This run uses the IHP SG13G2 PDK with a modified .lib file. The gates' delay, capacitance and power values were changed, so the results differ from those of the original IHP SG13G2. The other PDK files (.lef, .gds, wire RC) are unchanged.

File: config.mk
export PLATFORM = ihp-sg13g2
export DESIGN_NAME = vend_arb_ctrl
export DESIGN_NICKNAME = d
export VERILOG_FILES = /design/src/rtl/vend_arb_ctrl.sv
export SDC_FILE = /design/constraint.sdc
export NUM_CORES = 1
export LEC_CHECK = 0
export ABC_AREA = 1
export BUFFER_PORTS_ARGS = -buffer_cell sg13g2_buf_2
export CORE_AREA = 35 35 99 102
export CTS_CLUSTER_SIZE = 4
export DETAILED_ROUTE_END_ITERATION = 8
export DIE_AREA = 0 0 134 137
export HOLD_SLACK_MARGIN = 0.05
export LIB_FILES = /design/modified/sg13g2_stdcell_typ_1p20V_25C.lib
export PLACE_DENSITY = 0.84
export SYNTH_ARGS = -nofsm -noshare
export SYNTH_HDL_FRONTEND = slang
export SYNTH_SLANG_ARGS = --single-unit
File: constraint.sdc
create_clock -name clk -period 4.45 [get_ports clk]
set_clock_uncertainty 0.15 [all_clocks]
set_input_delay 0.445 -clock clk [delete_from_list [all_inputs] [get_ports clk]]
set_output_delay 0.445 -clock clk [all_outputs]
set_load 0.05 [all_outputs]
File: src/rtl/vend_arb_ctrl.sv
// rtl/vend_arb_ctrl.sv - coin vending controller with round-robin product arbitration
//
// Purpose: collects 5/10-cent coins into a 4-bit credit (units of 5 cents),
// grants one of four product requests round-robin once credit covers PRICE,
// holds dispense for DISP_CYCLES clocks, then pays back any remaining credit
// one unit per clock on change_pulse. All outputs are registered.
//
// Ports:
//   clk          in   rising-edge clock
//   rst          in   synchronous active-high reset
//   coin_5       in   one-cycle pulse, +1 unit
//   coin_10      in   one-cycle pulse, +2 units
//   req[3:0]     in   level product requests, bit i = product i
//   cancel       in   level, abort session and return credit
//   sel[1:0]     out  last granted product index
//   dispense     out  high while the product is released
//   change_pulse out  one pulse per returned unit
//   coin_reject  out  one-cycle pulse, coin(s) refused
//   busy         out  high in DISPENSE or CHANGE
//   credit[3:0]  out  current credit in units
module vend_arb_ctrl #(
  parameter int unsigned PRICE       = 3,
  parameter int unsigned DISP_CYCLES = 4
) (
  input  logic       clk,
  input  logic       rst,
  input  logic       coin_5,
  input  logic       coin_10,
  input  logic [3:0] req,
  input  logic       cancel,
  output logic [1:0] sel,
  output logic       dispense,
  output logic       change_pulse,
  output logic       coin_reject,
  output logic       busy,
  output logic [3:0] credit
);

  typedef enum logic [1:0] {
    S_IDLE     = 2'd0,
    S_COLLECT  = 2'd1,
    S_DISPENSE = 2'd2,
    S_CHANGE   = 2'd3
  } state_e;

  localparam logic [3:0] PRICE_C   = 4'(PRICE);
  localparam logic [3:0] DISP_LAST = 4'(DISP_CYCLES - 1);

  state_e     state_q, state_d;
  logic [3:0] credit_q, credit_d;
  logic [1:0] ptr_q, ptr_d;
  logic [1:0] sel_q, sel_d;
  logic [3:0] cnt_q, cnt_d;
  logic       dispense_q, dispense_d;
  logic       change_q, change_d;
  logic       reject_q, reject_d;
  logic       busy_q, busy_d;

  logic [1:0] coin_sum;
  logic [4:0] credit_sum;
  logic       open_st;
  logic       cancel_eff;
  logic       grant;
  logic       coin_ok;
  logic       req_hit;
  logic [1:0] grant_idx;
  logic [1:0] cand;

  // Round-robin search starting at ptr_q; 2-bit arithmetic wraps mod 4.
  always_comb begin
    req_hit   = 1'b0;
    grant_idx = ptr_q;
    cand      = ptr_q;
    for (int k = 0; k < 4; k++) begin
      cand = ptr_q + 2'(k);
      if (!req_hit && req[cand]) begin
        req_hit   = 1'b1;
        grant_idx = cand;
      end
    end
  end

  assign coin_sum   = {1'b0, coin_5} + {coin_10, 1'b0};
  assign credit_sum = {1'b0, credit_q} + {3'b000, coin_sum};
  assign open_st    = (state_q == S_IDLE) || (state_q == S_COLLECT);
  // Cancel only matters when there is a session holding credit.
  assign cancel_eff = cancel && ((state_q == S_COLLECT) ||
                                 ((state_q == S_IDLE) && (credit_q != 4'd0)));
  // Eligibility uses the pre-coin credit of this cycle.
  assign grant      = open_st && !cancel_eff && req_hit && (credit_q >= PRICE_C);
  // Overflow check is on the pre-grant credit so a coin can never wrap.
  assign coin_ok    = open_st && !cancel_eff && (coin_sum != 2'd0) && (credit_sum <= 5'd15);

  always_comb begin
    state_d  = state_q;
    credit_d = credit_q;
    ptr_d    = ptr_q;
    sel_d    = sel_q;
    cnt_d    = cnt_q;
    reject_d = (coin_sum != 2'd0) && !coin_ok;

    case (state_q)
      S_IDLE, S_COLLECT: begin
        if (cancel_eff) begin
          state_d = (credit_q != 4'd0) ? S_CHANGE : S_IDLE;
        end else if (grant) begin
          state_d  = S_DISPENSE;
          sel_d    = grant_idx;
          ptr_d    = grant_idx + 2'd1;
          cnt_d    = DISP_LAST;
          credit_d = credit_q - PRICE_C + (coin_ok ? {2'b00, coin_sum} : 4'd0);
        end else if (coin_ok) begin
          state_d  = S_COLLECT;
          credit_d = credit_sum[3:0];
        end
      end
      S_DISPENSE: begin
        if (cnt_q == 4'd0) begin
          state_d = (credit_q != 4'd0) ? S_CHANGE : S_IDLE;
        end else begin
          cnt_d = cnt_q - 4'd1;
        end
      end
      S_CHANGE: begin
        if (credit_q != 4'd0) begin
          credit_d = credit_q - 4'd1;
        end
        if (credit_q <= 4'd1) begin
          state_d = S_IDLE;
        end
      end
      default: state_d = S_IDLE;
    endcase

    // Status outputs track the state being entered so they register with it.
    dispense_d = (state_d == S_DISPENSE);
    change_d   = (state_d == S_CHANGE);
    busy_d     = dispense_d || change_d;
  end

  always_ff @(posedge clk) begin
    if (rst) begin
      state_q    <= S_IDLE;
      credit_q   <= 4'd0;
      ptr_q      <= 2'd0;
      sel_q      <= 2'd0;
      cnt_q      <= 4'd0;
      dispense_q <= 1'b0;
      change_q   <= 1'b0;
      reject_q   <= 1'b0;
      busy_q     <= 1'b0;
    end else begin
      state_q    <= state_d;
      credit_q   <= credit_d;
      ptr_q      <= ptr_d;
      sel_q      <= sel_d;
      cnt_q      <= cnt_d;
      dispense_q <= dispense_d;
      change_q   <= change_d;
      reject_q   <= reject_d;
      busy_q     <= busy_d;
    end
  end

  assign sel          = sel_q;
  assign dispense     = dispense_q;
  assign change_pulse = change_q;
  assign coin_reject  = reject_q;
  assign busy         = busy_q;
  assign credit       = credit_q;

endmodule
File: ihp-sg13g2_excerpts/config.mk
# Excerpt of ihp-sg13g2/config.mk
# A value set with ?= is a default, which the design's own settings replace.
export DONT_USE_CELLS += \
sg13g2_lgcp_1 \
sg13g2_sighold \
sg13g2_slgcp_1 \
sg13g2_dfrbp_2
export CORE_MARGIN ?= 17.5
export PLACE_DENSITY ?= 0.65
export MIN_ROUTING_LAYER    ?= Metal2
export MAX_ROUTING_LAYER    ?= Metal5
File: ihp-sg13g2_excerpts/tech.lef
# Excerpt of ihp-sg13g2/lef/sg13g2_tech.lef
LAYER Metal2
  TYPE ROUTING ;
  DIRECTION VERTICAL ;
  PITCH 0.48 ;
  WIDTH 0.20 ;
END Metal2
LAYER Metal3
  TYPE ROUTING ;
  DIRECTION HORIZONTAL ;
  PITCH 0.42 ;
  WIDTH 0.20 ;
END Metal3
LAYER Metal4
  TYPE ROUTING ;
  DIRECTION VERTICAL ;
  PITCH 0.48 ;
  WIDTH 0.20 ;
END Metal4
LAYER Metal5
  TYPE ROUTING ;
  DIRECTION HORIZONTAL ;
  PITCH 0.42 ;
  WIDTH 0.20 ;
END Metal5
# Excerpt of ihp-sg13g2/lef/sg13g2_stdcell.lef
SITE CoreSite
  CLASS CORE ;
  SIZE 0.48 BY 3.78 ;
END CoreSite
File: ihp-sg13g2_excerpts/setRC.tcl
# Excerpt of ihp-sg13g2/setRC.tcl
# kohm/um and pF/um, for estimates until the routed wires are extracted.
set_layer_rc -layer Metal2 -resistance 2.53519E-03 -capacitance 1.69121E-04
set_layer_rc -layer Metal3 -resistance 1.54329E-03 -capacitance 1.82832E-04
set_layer_rc -layer Metal4 -resistance 6.31424E-04 -capacitance 1.66454E-04
set_layer_rc -layer Metal5 -resistance 6.84051E-04 -capacitance 8.57431E-05
set_wire_rc -signal -resistance 2.07259E-03 -capacitance 1.73072E-04
set_wire_rc -clock -resistance 2.48603E-03 -capacitance 1.44812E-04
File: ihp-sg13g2_excerpts/modified/cells.lib
/* Modified .lib (not the original IHP SG13G2 values) */
/* An excerpt, not the whole library; the values are the modified ones that the flow read. It holds,
   for a selection of cell families, the type with the most total area after synthesis. Some cells
   of the worst setup path after synthesis are included. Delay tables are given for some arcs of
   that path, cut to the rows and columns near its slews and loads. Where several tables fit an
   arc's edges, the slowest sets its delay; tables that set no delay on this path are left out.
   Further tables are examples, with their first few index points only. Other cells, attributes and
   tables are omitted. */
/* /design/modified/sg13g2_stdcell_typ_1p20V_25C.lib (modified) */
library (sg13g2_stdcell_typ_1p20V_25C) {
  delay_model : table_lookup;
  capacitive_load_unit (1,pf);
  leakage_power_unit : "1pW";
  time_unit : "1ns";
  voltage_unit : "1V";
  nom_voltage : 1.2;
  power_lut_template (POWER_7x7ds1) {
    variable_1 : input_transition_time;
    variable_2 : total_output_net_capacitance;
  }
  lu_table_template (TIMING_DELAY_7x7ds1) {
    variable_1 : input_net_transition;
    variable_2 : total_output_net_capacitance;
  }
  power_lut_template (passive_POWER_7x1ds1) {
    variable_1 : input_transition_time;
  }
  cell (sg13g2_a21oi_1) {
    area : 9.072;
    cell_leakage_power : 179.729;
    pin (Y) {
      direction : "output";
      function : "!((A1*A2)+B1)";
      max_capacitance : 0.3;
      timing () {
        related_pin : "B1";
        timing_sense : negative_unate;
        timing_type : combinational;
        when : "(A1 * !A2)";
        cell_fall (TIMING_DELAY_7x7ds1) {
          index_1 ("0.0186, 0.0966, 0.174");
          index_2 ("0.001, 0.0234, 0.039");
          values ( \
            "0.0267133, 0.0892237, 0.130896", \
            "0.0528582, 0.144628, 0.189938", \
            "0.0667709, 0.186023, 0.239144" \
          );
        }
      }
    }
    pin (A1) {
      direction : "input";
      capacitance : 0.00340573;
      rise_capacitance : 0.00337409;
      fall_capacitance : 0.00343737;
    }
    pin (A2) {
      direction : "input";
      capacitance : 0.00344592;
      rise_capacitance : 0.00349828;
      fall_capacitance : 0.00339357;
    }
    pin (B1) {
      direction : "input";
      capacitance : 0.00325247;
      rise_capacitance : 0.00333214;
      fall_capacitance : 0.0031728;
    }
  }
  cell (sg13g2_and2_1) {
    area : 9.072;
    cell_leakage_power : 225.68;
    pin (X) {
      direction : "output";
      function : "(A*B)";
      max_capacitance : 0.3;
      timing () {
        related_pin : "A";
        timing_sense : positive_unate;
        timing_type : combinational;
        cell_rise (TIMING_DELAY_7x7ds1) {
          index_1 ("0.0186, 0.0966");
          index_2 ("0.001, 0.0234");
          values ( \
            "0.0702754, 0.143187", \
            "0.104396, 0.17834" \
          );
        }
      }
    }
    pin (A) {
      direction : "input";
      capacitance : 0.00366129;
      rise_capacitance : 0.00366389;
      fall_capacitance : 0.00365867;
    }
    pin (B) {
      direction : "input";
      capacitance : 0.00365201;
      rise_capacitance : 0.00372888;
      fall_capacitance : 0.00357515;
    }
  }
  cell (sg13g2_buf_16) {
    area : 45.36;
    cell_leakage_power : 1579.34;
    pin (X) {
      direction : "output";
      function : "A";
      max_capacitance : 4.8;
      timing () {
        related_pin : "A";
        timing_sense : positive_unate;
        timing_type : combinational;
        cell_rise (TIMING_DELAY_7x7ds1) {
          index_1 ("0.0186, 0.0966, 0.174");
          index_2 ("0.001, 0.3744");
          values ( \
            "0.0654844, 0.152032", \
            "0.109524, 0.197468", \
            "0.13809, 0.228393" \
          );
        }
      }
    }
    pin (A) {
      direction : "input";
      capacitance : 0.0160269;
      rise_capacitance : 0.0162957;
      fall_capacitance : 0.0157582;
    }
  }
  cell (sg13g2_dfrbpq_1) {
    area : 48.9888;
    cell_leakage_power : 888.298;
    pin (Q) {
      direction : "output";
      function : "IQ";
      max_capacitance : 0.3;
      timing () {
        related_pin : "CLK";
        timing_sense : non_unate;
        timing_type : rising_edge;
        cell_rise (TIMING_DELAY_7x7ds1) {
          index_1 ("0.0186, 0.0966");
          index_2 ("0.0648, 0.108");
          values ( \
            "0.542155, 0.734617", \
            "0.60318, 0.79577" \
          );
        }
      }
    }
    pin (CLK) {
      direction : "input";
      capacitance : 0.00279738;
      rise_capacitance : 0.00299904;
      fall_capacitance : 0.0025621;
      internal_power () {
        rise_power (passive_POWER_7x1ds1) {
          index_1 ("0.0186, 0.0966");
          values ( \
            "0.0153551, 0.0148181" \
          );
        }
      }
    }
    pin (D) {
      direction : "input";
      capacitance : 0.00143382;
      rise_capacitance : 0.00142363;
      fall_capacitance : 0.00144402;
    }
    pin (RESET_B) {
      direction : "input";
      capacitance : 0.00513753;
      rise_capacitance : 0.00514756;
      fall_capacitance : 0.00512916;
    }
    ff (IQ,IQN) {
      clear : "RESET_B'";
      clocked_on : "CLK";
      next_state : "D";
    }
  }
  cell (sg13g2_inv_1) {
    area : 5.4432;
    cell_leakage_power : 91.9847;
    pin (Y) {
      direction : "output";
      function : "!(A)";
      max_capacitance : 0.3;
      timing () {
        related_pin : "A";
        timing_sense : negative_unate;
        timing_type : combinational;
        cell_fall (TIMING_DELAY_7x7ds1) {
          index_1 ("0.3294, 0.6408");
          index_2 ("0.001, 0.0234");
          values ( \
            "0.0985109, 0.312374", \
            "0.127152, 0.428262" \
          );
        }
      }
      internal_power () {
        related_pin : "A";
        rise_power (POWER_7x7ds1) {
          index_1 ("0.0186, 0.0966");
          index_2 ("0.001, 0.0234");
          values ( \
            "0.00173094, 0.00222588", \
            "0.00173043, 0.00195037" \
          );
        }
      }
    }
    pin (A) {
      direction : "input";
      capacitance : 0.00289612;
      rise_capacitance : 0.00294839;
      fall_capacitance : 0.00284387;
    }
  }
  cell (sg13g2_inv_2) {
    area : 7.2576;
    pin (Y) {
      direction : "output";
      function : "!(A)";
      max_capacitance : 0.6;
      timing () {
        related_pin : "A";
        timing_sense : negative_unate;
        timing_type : combinational;
        cell_fall (TIMING_DELAY_7x7ds1) {
          index_1 ("0.0186, 0.0966");
          index_2 ("0.001, 0.0468");
          values ( \
            "0.0266463, 0.110367", \
            "0.0526959, 0.180563" \
          );
        }
      }
    }
    pin (A) {
      direction : "input";
      capacitance : 0.00573163;
      rise_capacitance : 0.00583416;
      fall_capacitance : 0.00562908;
    }
  }
  cell (sg13g2_mux2_2) {
    area : 19.9584;
    cell_leakage_power : 364.965;
    pin (X) {
      direction : "output";
      function : "(!S*A0)+(S*A1)";
      max_capacitance : 0.6;
      timing () {
        related_pin : "A0";
        timing_sense : positive_unate;
        timing_type : combinational;
        cell_rise (TIMING_DELAY_7x7ds1) {
          index_1 ("0.0186, 0.0966, 0.174");
          index_2 ("0.001, 0.0468");
          values ( \
            "0.0819104, 0.152663", \
            "0.116197, 0.187357", \
            "0.141106, 0.21376" \
          );
        }
      }
    }
    pin (A0) {
      direction : "input";
      capacitance : 0.0029384;
      rise_capacitance : 0.00298024;
      fall_capacitance : 0.00289656;
    }
    pin (A1) {
      direction : "input";
      capacitance : 0.00304779;
      rise_capacitance : 0.00308977;
      fall_capacitance : 0.0030058;
    }
    pin (S) {
      direction : "input";
      capacitance : 0.00534471;
      rise_capacitance : 0.00539392;
      fall_capacitance : 0.0052955;
    }
  }
  cell (sg13g2_nand2_1) {
    area : 7.2576;
    cell_leakage_power : 73.121;
    pin (Y) {
      direction : "output";
      function : "!(A*B)";
      max_capacitance : 0.3;
      timing () {
        related_pin : "A";
        timing_sense : negative_unate;
        timing_type : combinational;
        cell_rise (TIMING_DELAY_7x7ds1) {
          index_1 ("0.0186, 0.0966");
          index_2 ("0.001, 0.0234, 0.039");
          values ( \
            "0.031578, 0.120736, 0.180833", \
            "0.0607508, 0.180023, 0.242264" \
          );
        }
      }
    }
    pin (A) {
      direction : "input";
      capacitance : 0.00363627;
      rise_capacitance : 0.00368883;
      fall_capacitance : 0.00358372;
    }
    pin (B) {
      direction : "input";
      capacitance : 0.00375243;
      rise_capacitance : 0.003901;
      fall_capacitance : 0.00360385;
    }
  }
  cell (sg13g2_nor2_1) {
    area : 7.2576;
    cell_leakage_power : 123.556;
    pin (Y) {
      direction : "output";
      function : "!(A+B)";
      max_capacitance : 0.3;
      internal_power () {
        related_pin : "B";
        rise_power (POWER_7x7ds1) {
          index_1 ("0.0186, 0.0966, 0.174");
          index_2 ("0.001, 0.0234, 0.039");
          values ( \
            "0.00229732, 0.00272701, 0.00272959", \
            "0.00221153, 0.00246651, 0.00250304", \
            "0.00237001, 0.00244376, 0.00246334" \
          );
        }
      }
    }
    pin (A) {
      direction : "input";
      capacitance : 0.00364882;
      rise_capacitance : 0.00361462;
      fall_capacitance : 0.00368302;
    }
    pin (B) {
      direction : "input";
      capacitance : 0.00350287;
      rise_capacitance : 0.00359132;
      fall_capacitance : 0.00341441;
    }
  }
  cell (sg13g2_nor2b_1) {
    area : 9.072;
    pin (Y) {
      direction : "output";
      function : "!(A+!B_N)";
      max_capacitance : 0.3;
      timing () {
        related_pin : "A";
        timing_sense : negative_unate;
        timing_type : combinational;
        cell_rise (TIMING_DELAY_7x7ds1) {
          index_1 ("0.174, 0.3294, 0.6408");
          index_2 ("0.001, 0.0234");
          values ( \
            "0.0621423, 0.208386", \
            "0.0769804, 0.259591", \
            "0.0969734, 0.336937" \
          );
        }
      }
    }
    pin (A) {
      direction : "input";
      capacitance : 0.00350818;
      rise_capacitance : 0.00359686;
      fall_capacitance : 0.0034195;
    }
    pin (B_N) {
      direction : "input";
      capacitance : 0.00271912;
      rise_capacitance : 0.00275536;
      fall_capacitance : 0.00268289;
    }
  }
  cell (sg13g2_o21ai_1) {
    area : 9.072;
    cell_leakage_power : 157.034;
    pin (Y) {
      direction : "output";
      function : "!((A1+A2)*B1)";
      max_capacitance : 0.3;
      timing () {
        related_pin : "A1";
        timing_sense : negative_unate;
        timing_type : combinational;
        cell_rise (TIMING_DELAY_7x7ds1) {
          index_1 ("0.0186, 0.0966, 0.174");
          index_2 ("0.001, 0.0234, 0.039");
          values ( \
            "0.0668415, 0.223627, 0.330984", \
            "0.0953483, 0.256032, 0.363672", \
            "0.113884, 0.283765, 0.391799" \
          );
        }
      }
    }
    pin (A1) {
      direction : "input";
      capacitance : 0.00384357;
      rise_capacitance : 0.00394917;
      fall_capacitance : 0.00373797;
    }
    pin (A2) {
      direction : "input";
      capacitance : 0.00380828;
      rise_capacitance : 0.0040214;
      fall_capacitance : 0.00359517;
    }
    pin (B1) {
      direction : "input";
      capacitance : 0.00365898;
      rise_capacitance : 0.00376157;
      fall_capacitance : 0.00355639;
    }
  }
  cell (sg13g2_tiehi) {
    area : 7.2576;
    cell_leakage_power : 52.2595;
    pin (L_HI) {
      direction : "output";
      function : "1";
    }
  }
  cell (sg13g2_xor2_1) {
    area : 14.5152;
    cell_leakage_power : 269.833;
    pin (X) {
      direction : "output";
      function : "(A^B)";
      max_capacitance : 0.3;
      timing () {
        related_pin : "A";
        timing_sense : non_unate;
        timing_type : combinational;
        cell_rise (TIMING_DELAY_7x7ds1) {
          index_1 ("0.0186, 0.0966, 0.174");
          index_2 ("0.001, 0.0234");
          values ( \
            "0.0792804, 0.2574", \
            "0.117908, 0.302085", \
            "0.141548, 0.339701" \
          );
        }
      }
    }
    pin (A) {
      direction : "input";
      capacitance : 0.00695178;
      rise_capacitance : 0.00703452;
      fall_capacitance : 0.00686902;
    }
    pin (B) {
      direction : "input";
      capacitance : 0.00621409;
      rise_capacitance : 0.00631229;
      fall_capacitance : 0.00611588;
    }
  }
}
The following results are with the modified .lib, not the original.
# Cells and area after synthesis, for the excerpt's cell types
# synth_cells_by_type
cell_type	count	area_um2
dfrbpq_1	17	832.8
nor2_1	54	391.9
nor2b_1	19	172.4
inv_1	23	125.2
o21ai_1	13	117.9
a21oi_1	9	81.6
nand2_1	10	72.6
mux2_2	3	59.9
buf_16	1	45.4
and2_1	2	18.1
inv_2	2	14.5
xor2_1	1	14.5
tiehi	1	7.3
other types (11)	49	508.0
total	204	2462.1

# Slew, load and delay along the worst setup path after synthesis
# No wires, ideal clock.
# synth_path_start
path_kind	register to register
launch_clock_arrival_ns	0.0000
# synth_arcs
cell_type	pins	edge_in_out	input_slew_ns	fanout	load_pF	cell_delay_ns
dfrbpq_1	CLK->Q	rise->rise	0.0000	7	0.0717	0.5583
inv_1	A->Y	rise->fall	0.4776	4	0.0141	0.2615
nor2b_1	A->Y	fall->rise	0.1995	4	0.0132	0.1478
a21oi_1	B1->Y	rise->fall	0.1330	3	0.0107	0.1048
nor3_1	C->Y	fall->rise	0.1045	4	0.0144	0.1810
nor2_1	A->Y	rise->fall	0.1988	3	0.0096	0.0944
inv_1	A->Y	fall->rise	0.0671	2	0.0072	0.0836
nor2_1	B->Y	rise->fall	0.0711	2	0.0068	0.0476
nor2_1	B->Y	fall->rise	0.0358	1	0.0069	0.0670
nor3_2	B->Y	rise->fall	0.0708	1	0.0066	0.0459
nor2_2	B->Y	fall->rise	0.0566	2	0.0151	0.0777
inv_4	A->Y	rise->fall	0.0744	4	0.0167	0.0625
nor2_2	B->Y	fall->rise	0.0435	4	0.0166	0.0776
inv_2	A->Y	rise->fall	0.0780	2	0.0100	0.0694
nor2_2	B->Y	fall->rise	0.0484	1	0.0069	0.0512
nor3_2	C->Y	rise->fall	0.0453	1	0.0014	0.0263
# synth_path_end
arrival_ns	1.9566
required_ns	4.0986
path_slack_ns	2.1420

The following results are with the modified .lib, not the original.
==> metrics <==
die height 137 um; crit path max fanout 8; Crit path max-delay family simple AND/OR/NAND/NOR gates; share of layout cells above drive strength 1 17.89%; synth unique cells 24; max-fanout violation count 0; Routed WL per cell 19.43 um; min-delay src rst; minimum clock period roughly 2600 ps; Rel. slew slack 88.11%; slowest stage delay, CP 350 ps; worst path bufs/invs 3; warnings from Yosys 1; Pins Over Slew Limit 0; Initial Util 63.77%; Leak 90.58 nW; period utilisation layout around 60%; worst slew pin tran a little under 300 ps; placer congestion estimate 0.5206; mapped cell area 0.002462 mm^2; status finished clean; Syn Inst Count 204; drt total wl 4.779 mm; crit path launch type register; drt first-iter violations 102; Critical Path Stages 14; total congestion overflow 0; area grow syn2layout 11.64%; crit path from ptr_q[0]$_SDFFE_PP0P_; Total GRT Usage ~3.5%; die width about 130 um; Sw Share 40.39%; Power Density 377.0 mW/mm^2; Worst Hold Class in -> reg; Crit. End Element register; IO Count 19; largest net degree at the start of global routing 9; final hold vios 0; Post-CTS Resized 0; Residual DRC 0; Crit-path slowest cell dfrbpq_1; Antenna Nets Post-Route 0; Tapcells 0; antenna violations before repair 0; vias per cell 5.524; dpl cells 238; Hold Path Depth 2; Final Net Count 254; clk sinks 17; non-filler cells, final 246; Setup violations, final 0; core box area 0.003861 mm^2; Logic pwr share 54.2%; DR pass1 iterations 4; r2r startpoint ptr_q[0]$_SDFFE_PP0P_; row count 16; max-cap violations 0; H-tree depth 2; sw power 0.4185 mW; Setup CP Type reg -> reg; CP Cell Sequence buf_1 -> xor2_1 -> a21oi_2 -> nand2b_2 -> nor2_2 -> and2_1 -> nor2_2 -> buf_1 -> inv_4 -> nand2_2 -> nand2_1 -> nor2_1 -> nor2_1 -> nor3_1; TNS Setup 0 ps; Seq cells post-synth 17; Avg Synthesized Cell Area around 12 um^2; Req. time, crit path roughly 4300 ps; sequential fraction of the synthesis area 33.83%; worst-case clock buffer depth 2; routed vias 1359; Skew-Pair Late Insertion Delay 230 ps; VDD IR max 0.002617 V; cells on worst reg2reg path 14; Arr. time, crit path 2490 ps; Max Clk Rate 381.6 MHz; P_int 0.6177 mW; Ant. Diodes 0; CTS tree built; IO Port Bufs 18; total CTS buffers 5; vias in the first global route 1258; RSZ-0062 raised after global routing no; setup bufs post-CTS 0; DP Wirelength ~4.0 mm; register-to-register setup slack between 1500 and 2000 ps; fin util ~71%; Clock transition at path regs about 70 ps; sequential power share 39.1%; CTS Root Cell buf_2; first-pass GRT wire length 7.437 mm; clock share of power 6.8%; DIE AREA about 0.018 mm^2; CTS Hold Bufs 0
power by group through the flow:
stage | registers, mW | logic (mW) | clock network [mW]
floorplan | 0.451 | 0.436 | 0
global placement | 0.410 | 0.532 | 0
detailed placement | 0.411 | 0.557 | 0
CTS | 0.405 | 0.559 | 0.0719
global route | 0.408 | 0.611 | 0.0789
finish | 0.405 | 0.561 | 0.0700
worst paths after layout:
path                                          endpoint
worst max register to register  credit[2]$_SDFFE_PP0P_
worst min register to register   cnt_q[3]$_SDFFE_PP0P_
worst min-delay path             ptr_q[1]$_SDFFE_PP0P_
worst max-delay path            credit[2]$_SDFFE_PP0P_
metrics by stage:
stage / hold slack (ps) / cell area (um^2) / setup slack (ps) / total power, mW
CTS: 232.5 / 2749 / 1865 / 1.035
global placement: 309.9 / 2687 / 2038 / 0.9422
finish: 238.1 / 2749 / 1829 / 1.036
detailed placement: 304.8 / 2687 / 1910 / 0.9681
global route: 215.4 / 2749 / 1641 / 1.097
floorplan: 278.2 / 2578 / 2142 / 0.8871
registers in the layout, summed over array words and instances, names as in the netlist:
name and flops:
state_q 2, cnt_q 4, credit 4, coin_reject 1, sel 2, dispense 1
ptr_q 2, change_pulse 1
cells in the final DEF (no fill, tap or decap):
cell       n
and2_1     2
nor2_1    54
xor2_1     1
a21oi_2    1
buf_2     23
buf_1      4
nand2_2    2
tiehi     17
inv_1     26
a22oi_1    2
inv_2      2
dfrbpq_1  17
nand2b_2   1
nor3_2     2
mux2_2     3
o21ai_1   13
a21oi_1    9
nand2_1   10
nor2_2     7
nor4_1     1
inv_4      3
nor3_1    27
nor2b_1   19
cells in the mapped netlist:
cell	number	area share, %
nor2_1	54	16
nor3_1	27	9.9
inv_1	23	5.1
nor2b_1	19	7.0
dfrbpq_1	17	34
o21ai_1	13	4.8
nand2_1	10	2.9
a21oi_1	9	3.3
nor2_2	7	3.1
inv_4	3	1.3
mux2_2	3	2.4
a22oi_1	2	0.88
and2_1	2	0.74
buf_1	2	0.59
inv_2	2	0.59
nand2_2	2	0.88
nor3_2	2	1.3
a21oi_2	1	0.59
buf_16	1	1.8
buf_8	1	0.96
nand2b_2	1	0.59
nor4_1	1	0.44
tiehi	1	0.29
xor2_1	1	0.59
logic make-up after synthesis:
family                    Yosys count  synth area share (%)
and+or+nand+nor                   125                 42.89
buffers and inverters              32                 10.39
AOI/OAI and AO/OA                  25                 9.577
DFF                                17                 33.83
muxes                               3                 2.432
xor gates and xnor gates            1                0.5896
other                               1                0.2948
per-layer routing:
metal	routed length, um	vias up	track usage [%]
Metal3	2006	59	5.552
Metal4	338	3	0.2133
Metal1	-	727	-
Metal5	18	-	0
Metal2	2416	570	8.531
cell type report:
cell class                      count  area [um^2]
Tie cell                           17        123.4
Multi-Input combinational cell    154         1366
Fill cell                         208         1112
Clock buffer                        5        45.36
Clock inverter                      3        16.33
Inverter                           28        172.4
Sequential cell                    17        832.8
Timing Repair Buffer               22        192.3
Power figures use the tool's default switching activity.
